[config.mk]
export PLATFORM = asap7
export DESIGN_NAME = rv_instr_sequencer_flat
export DESIGN_NICKNAME = d
export VERILOG_FILES = /design/src/rtl/rv_seq_pkg.sv /design/src/rtl/rv_instr_sequencer_if.sv /design/src/rtl/rv_seq_prog_mem.sv /design/src/rtl/rv_instr_sequencer.sv /design/src/flat_wrapper.sv
export SDC_FILE = /design/constraint.sdc
export NUM_CORES = 2
export LEC_CHECK = 0
export BUFFER_PORTS_ARGS = -buffer_cell BUFx4_ASAP7_75t_R
export CAP_MARGIN = 15
export CORE_MARGIN = 2.5
export CORE_UTILIZATION = 57
export CORNER = BC
export CTS_CLUSTER_DIAMETER = 8
export CTS_CLUSTER_SIZE = 10
export DETAILED_ROUTE_END_ITERATION = 8
export GPL_ROUTABILITY_DRIVEN = 0
export PLACE_DENSITY = 0.88
export SETUP_SLACK_MARGIN = 40.0
export SKIP_CTS_REPAIR_TIMING = 1
export SYNTH_ARGS = -nofsm -noshare
export SYNTH_HDL_FRONTEND = slang
export SYNTH_SLANG_ARGS = --single-unit
[constraint.sdc]
# times in ps, capacitances in fF
create_clock -name clk -period 399 [get_ports clk]
set_clock_uncertainty 10 [all_clocks]
set_input_delay 39.9 -clock clk [delete_from_list [all_inputs] [get_ports clk]]
set_output_delay 39.9 -clock clk [all_outputs]
set_load 1 [all_outputs]
[src/rtl/rv_seq_pkg.sv]
// Shared types and constants for the instruction sequencer.
// Optional feature macro: RV_SEQ_LOOP_EN (see rv_instr_sequencer.sv).
package rv_seq_pkg;
  localparam int XLEN_DEF = 32;
  localparam logic [31:0] NOP_INSTR = 32'h00000013;
  localparam logic [31:0] EBREAK_INSTR = 32'h00100073;

  typedef enum logic [1:0] {
    ST_IDLE,
    ST_RUN,
    ST_DONE
  } seq_state_t;
endpackage

[src/rtl/rv_instr_sequencer_if.sv]
// Program load port: valid/ready word handshake.
// Master drives words, slave (the sequencer) accepts them.
interface rv_instr_sequencer_if
  import rv_seq_pkg::*;
#(
  parameter int XLEN = XLEN_DEF
);
  logic            ld_valid;
  logic [XLEN-1:0] ld_data;
  logic            ld_ready;

  modport master (
    output ld_valid,
    output ld_data,
    input  ld_ready
  );

  modport slave (
    input  ld_valid,
    input  ld_data,
    output ld_ready
  );
endinterface

[src/rtl/rv_seq_prog_mem.sv]
// Program store: one synchronous write port, one async read port.
// Contents are deliberately not reset.
module rv_seq_prog_mem #(
  parameter int XLEN  = 32,
  parameter int DEPTH = 64,
  parameter int AW    = $clog2(DEPTH)
) (
  input  logic            clk,
  input  logic            we,
  input  logic [AW-1:0]   waddr,
  input  logic [XLEN-1:0] wdata,
  input  logic [AW-1:0]   raddr,
  output logic [XLEN-1:0] rdata
);
  logic [XLEN-1:0] mem [DEPTH];

  always_ff @(posedge clk) begin
    if (we) mem[waddr] <= wdata;
  end

  assign rdata = mem[raddr];
endmodule

[src/rtl/rv_instr_sequencer.sv]
// Instruction source for the single-cycle core: load, run, redirect.
// Define RV_SEQ_LOOP_EN to replay the program LOOPS times on fall-off.
module rv_instr_sequencer
  import rv_seq_pkg::*;
#(
  parameter int XLEN  = XLEN_DEF,
  parameter int DEPTH = 64,
  parameter int LOOPS = 4
) (
  input  logic                     clk,
  input  logic                     reset,
  rv_instr_sequencer_if.slave      ld,
  input  logic                     clear,
  input  logic                     start,
  input  logic                     redirect,
  input  logic [XLEN-1:0]          redirect_pc,
  output logic [XLEN-1:0]          instruction,
  output logic [XLEN-1:0]          pc,
  output logic                     instr_valid,
  output logic                     busy,
  output logic                     done,
  output logic                     err,
  output logic [$clog2(DEPTH+1)-1:0] count
);
  localparam int AW = $clog2(DEPTH);
  localparam int CW = $clog2(DEPTH+1);

  seq_state_t      state_q, state_d;
  logic [XLEN-1:0] pc_q, pc_d;
  logic [CW-1:0]   count_q, count_d;
  logic            err_q, err_d;

  logic            accept;
  logic [CW-1:0]   count_acc;
  logic [XLEN-1:0] rdata;
  logic [XLEN-1:0] next_pc;
  logic            misal;
  logic            oob;
  logic            is_ebreak;

  assign ld.ld_ready = (state_q == ST_IDLE) && !clear
                    && (count_q < CW'(DEPTH));
  assign accept    = ld.ld_valid && ld.ld_ready;
  assign count_acc = count_q + CW'(accept);

  rv_seq_prog_mem #(
    .XLEN (XLEN),
    .DEPTH(DEPTH)
  ) u_mem (
    .clk  (clk),
    .we   (accept),
    .waddr(count_q[AW-1:0]),
    .wdata(ld.ld_data),
    .raddr(pc_q[AW+1:2]),
    .rdata(rdata)
  );

  assign next_pc   = redirect ? redirect_pc : pc_q + XLEN'(4);
  assign misal     = |next_pc[1:0];
  assign oob       = (next_pc >> 2) >= XLEN'(count_q);
  assign is_ebreak = rdata == XLEN'(EBREAK_INSTR);

`ifdef RV_SEQ_LOOP_EN
  localparam int LW = $clog2(LOOPS+1);
  logic [LW-1:0] loop_q, loop_d;
  logic          wrap;

  // Only a sequential fall-off replays; a bad redirect always ends.
  assign wrap = !redirect && (loop_q != LW'(LOOPS-1));
`else
  logic unused_loops;
  assign unused_loops = (LOOPS > 0);
`endif

  always_comb begin
    state_d = state_q;
    pc_d    = pc_q;
    count_d = count_q;
    err_d   = err_q;
`ifdef RV_SEQ_LOOP_EN
    loop_d  = loop_q;
`endif
    unique case (state_q)
      ST_IDLE: begin
        if (clear) begin
          count_d = '0;
          err_d   = 1'b0;
          pc_d    = '0;
        end else begin
          count_d = count_acc;
          if (start && (count_acc != '0)) begin
            state_d = ST_RUN;
            pc_d    = '0;
`ifdef RV_SEQ_LOOP_EN
            loop_d  = '0;
`endif
          end
        end
      end
      ST_RUN: begin
        if (misal) begin
          state_d = ST_DONE;
          err_d   = 1'b1;
        end else if (oob) begin
`ifdef RV_SEQ_LOOP_EN
          if (wrap) begin
            pc_d   = '0;
            loop_d = loop_q + LW'(1);
          end else begin
            state_d = ST_DONE;
          end
`else
          state_d = ST_DONE;
`endif
        end else if (is_ebreak) begin
          state_d = ST_DONE;
        end else begin
          pc_d = next_pc;
        end
      end
      ST_DONE: begin
        if (clear) begin
          state_d = ST_IDLE;
          count_d = '0;
          err_d   = 1'b0;
          pc_d    = '0;
        end else if (start) begin
          state_d = ST_RUN;
          pc_d    = '0;
          err_d   = 1'b0;
`ifdef RV_SEQ_LOOP_EN
          loop_d  = '0;
`endif
        end
      end
      default: state_d = ST_IDLE;
    endcase
  end

  always_ff @(posedge clk) begin
    if (reset) begin
      state_q <= ST_IDLE;
      pc_q    <= '0;
      count_q <= '0;
      err_q   <= 1'b0;
`ifdef RV_SEQ_LOOP_EN
      loop_q  <= '0;
`endif
    end else begin
      state_q <= state_d;
      pc_q    <= pc_d;
      count_q <= count_d;
      err_q   <= err_d;
`ifdef RV_SEQ_LOOP_EN
      loop_q  <= loop_d;
`endif
    end
  end

  assign instruction = (state_q == ST_RUN) ? rdata : XLEN'(NOP_INSTR);
  assign instr_valid = state_q == ST_RUN;
  assign busy        = state_q == ST_RUN;
  assign done        = state_q == ST_DONE;
  assign err         = err_q;
  assign pc          = pc_q;
  assign count       = count_q;
endmodule

[src/flat_wrapper.sv]
// flat-port wrapper written by rule: the top's interface ports become plain ports
module rv_instr_sequencer_flat import rv_seq_pkg::*;
#(
  parameter int XLEN  = XLEN_DEF,
  parameter int DEPTH = 64,
  parameter int LOOPS = 4
)
  (clk, reset, clear, start, redirect, redirect_pc, instruction, pc, instr_valid, busy, done, err, count, ld_ld_valid, ld_ld_data, ld_ld_ready);
  rv_instr_sequencer_if #(.XLEN(XLEN)) ld_i ();
  input  logic clk;
  input  logic reset;
  input  logic clear;
  input  logic start;
  input  logic redirect;
  input  logic [XLEN-1:0] redirect_pc;
  output logic [XLEN-1:0] instruction;
  output logic [XLEN-1:0] pc;
  output logic instr_valid;
  output logic busy;
  output logic done;
  output logic err;
  output logic [$clog2(DEPTH+1)-1:0] count;
  input wire logic [$bits(ld_i.ld_valid)-1:0] ld_ld_valid;
  input wire logic [$bits(ld_i.ld_data)-1:0] ld_ld_data;
  output wire logic [$bits(ld_i.ld_ready)-1:0] ld_ld_ready;
  assign ld_i.ld_valid = ld_ld_valid;
  assign ld_i.ld_data = ld_ld_data;
  assign ld_ld_ready = ld_i.ld_ready;
  rv_instr_sequencer #(.XLEN(XLEN), .DEPTH(DEPTH), .LOOPS(LOOPS)) u_core (.clk(clk), .reset(reset), .ld(ld_i), .clear(clear), .start(start), .redirect(redirect), .redirect_pc(redirect_pc), .instruction(instruction), .pc(pc), .instr_valid(instr_valid), .busy(busy), .done(done), .err(err), .count(count));
endmodule
==> impl_metrics.tcl <==
set metrics [dict create \
    yosys-top-cells-area "DFFHQNx1 (43%), AO21x1 (13%), NOR2x1 (8.3%)" \
    drv_slew 0 \
    postPlaceCellArea_um2 1420 \
    crit_arrival_ps 464 \
    finalNetCount 11200 \
    synth_area_um2 1410 \
    worstRegToRegCells 17 \
    die_w_um 54.7 \
    clock-sinks 2096 \
    hold_viol 8 \
    synth.yosys.seq_area_share_pct 43.5 \
    r2r_setup_slack_ps -84 \
    grt_max_degree 65 \
    yosysTopAreaCell "DFFHQNx1" \
    hold-worst-slack_ps -4.99 \
    yosys_warnings 1 \
    clock_latency_ps 105 \
    vias_per_cell 9.18 \
    syn-instance-count 11000 \
    drc 0 \
    synth.distinct_cells 41 \
    status "finished, violations left" \
    p_per_area_nw_per_um2 13300 \
    cts_root_buf "BUFx16f" \
    grt_pass1_wl_um 56400 \
    synth_commonest_cells "DFFHQNx1 (2096), AO21x1 (2039), NOR2x1 (1334), NAND2x1 (1095), BUFx2 (1054)" \
    fp.coreArea_um2 2450 \
    crit_path_end "instruction[16]" \
    synthArstFlopShare_pct 0 \
    total_power_w 0.0208 \
    worst_hold_path_type "primary input to register" \
    p_leak_nw 1200 \
    drv_cap 0 \
    grt_pass1_vias 93500 \
    cp_max_fo 24 \
    crit_type "register to output pin" \
    layout_setup_ws_ps -115 \
    worstSetupEndpointType "output pin" \
    cts.clk_slew.worst_paths_ps 11 \
    worst_setup_path_start_kind "register" \
    h-tree-depth 4 \
    wl_um 40100 \
    ctsLongestPathBuffers 3 \
    fin_cells 11700 \
    start_util_pct 57.4 \
    antenna_cells 0 \
    fin_crit_sh_pct 129 \
    whs_path_depth 3 \
    cts_tree "done" \
    area_delta_synth_final_pct 11.2 \
    placed_cells 11200 \
    synthFlopType "DFFHQNx1" \
    drt-initial-drc-count 3100 \
    final_area_um2 1560 \
    period_needed_ps 514 \
    fmax_ghz 1.95 \
    rsz0062_at_grt "yes" \
    die_h_um 54.7 \
    wire_per_inst_um 3.44 \
    ys_seq_elements 2096 \
    numCtsBuffers 229 \
    required_ps 349 \
    place_ws_ps -37.8 \
    row_count 183 \
    grt_usage_pct 15.2 \
    antenna_left 0 \
    tightest_slew_ps 293 \
    vias 107000 \
    grt-ovfl-total 0 \
    synth_most_common_cell "DFFHQNx1" \
    maxSlewHeadroom_pct 8.58 \
    drive_gt1_share_pct 30.2 \
    peakVddDrop_mv 8.17 \
    fp.dieArea_um2 2990 \
    fillCellCount 9531 \
    dp_hpwl_um 25400 \
    io_pins 146 \
    syn_nets 11100 \
    synth_top_cell_area_share_pct 43.5 \
    firstDrtPassIters 5 \
    violations "hold timing, setup timing" \
    numPortBuffers 145 \
    setup_viol 72 \
    syn_area_per_cell_um2 0.128 \
]
[worst min path at each step]
| stage | from | endpoint | slack, ps |
|---|---|---|---|
| after floorplan | u_core.u_mem.mem[12][5] | u_core.u_mem.mem[12][5] | 25 |
| after global placement | u_core.u_mem.mem[28][5] | u_core.u_mem.mem[28][5] | 26 |
| after detailed placement | u_core.u_mem.mem[28][5] | u_core.u_mem.mem[28][5] | 26 |
| after CTS | reset | u_core.count[5] | -70 |
| after global routing | ld_ld_data[4] | u_core.u_mem.mem[28][4] | -1 |
| final | ld_ld_data[8] | u_core.u_mem.mem[12][8] | -5 |
[cell type report]
type	instances	area [um2]	area share, %
timing repair buffer	1032	113	7.23
clock inverter	15	6.62	0.423
timing repair inverter	1	0.0875	0.00560
multi-input combinational	7310	694	44.4
sequential	2096	611	39.1
clock buffer	263	103	6.62
tap	458	13.4	0.854
inverter	481	21.2	1.36
[flip-flops by register name (all words and copies together), names as in the netlist, named ones only]
signal / flops
u_core.count: 7
u_core.err: 1
u_core.pc: 32
u_core.state_q: 2
u_core.u_mem.mem: 2048
[cell families after synthesis]
logic type	synth area share, %
simple gates	22.4
compound gates	26.6
flops	43.5
buf+inv	7.29
xor+xnor	0.137
fa+ha+maj	0.00934
[placed cells by master, fill, tap and decap left out, types with 26 or more instances in the layout]
cell,n
BUFx4f,26
OAI21x1,35
OA21x2,752
BUFx24,232
BUFx12f,52
AO22x1,143
INVx1,476
OA211x2,503
BUFx6f,201
BUFx2,176
BUFx4,141
AO21x1,2038
OR4x1,101
OR2x2,99
NAND2x1,1094
AOI21x1,31
OR3x1,144
AND3x1,172
NOR2x1,1330
BUFx3,461
AOI211x1,41
DFFHQNx1,2091
AO221x1,54
AND2x2,547
OA33x2,39
[metrics by stage]
step / setup TNS [ps] / util (%)
detailed placement: -1447 / 58.1
global placement: -1535 / 58.1
floorplan: 0 / -
finish: -5802 / 63.8
global route: -5853 / 63.8
CTS: -4923 / 62.6
[routing by layer]
layer  wire length [um]  vias to the layer above  track usage [%]  part of all wire [%]
M5                 1640                       62             4.13                   4.1
M1                    -                    37200                -                     -
M6                   76                       18           0.0185                  0.19
M7                   38                        -            0.122                 0.095
M2                11200                    56800             33.0                    28
M4                 7930                     1347             5.91                    20
M3                19200                    11500             30.8                    48
[power breakdown]
| group | internal (W) | leakage [nW] | switching [W] |
|---|---|---|---|
| clock | 0.00797 | 111 | 0.00348 |
| combinational | 0.000510 | 819 | 0.000519 |
| sequential | 0.00818 | 271 | 0.0000987 |
| total | 0.0167 | 1200 | 0.00410 |
[critical path, stage by stage, from the launching register on]
cell	delay (ps)
DFFHQNx3	55
BUFx6f	19
BUFx6f	17
BUFx24	24
BUFx12f	19
NAND2x1	6
OA211x2	28
OR3x1	22
AND3x1	14
OR3x1	29
AND3x1	18
OR2x2	21
BUFx3	15
AND2x2	18
BUFx4	24
Power figures use the tool's default switching activity.
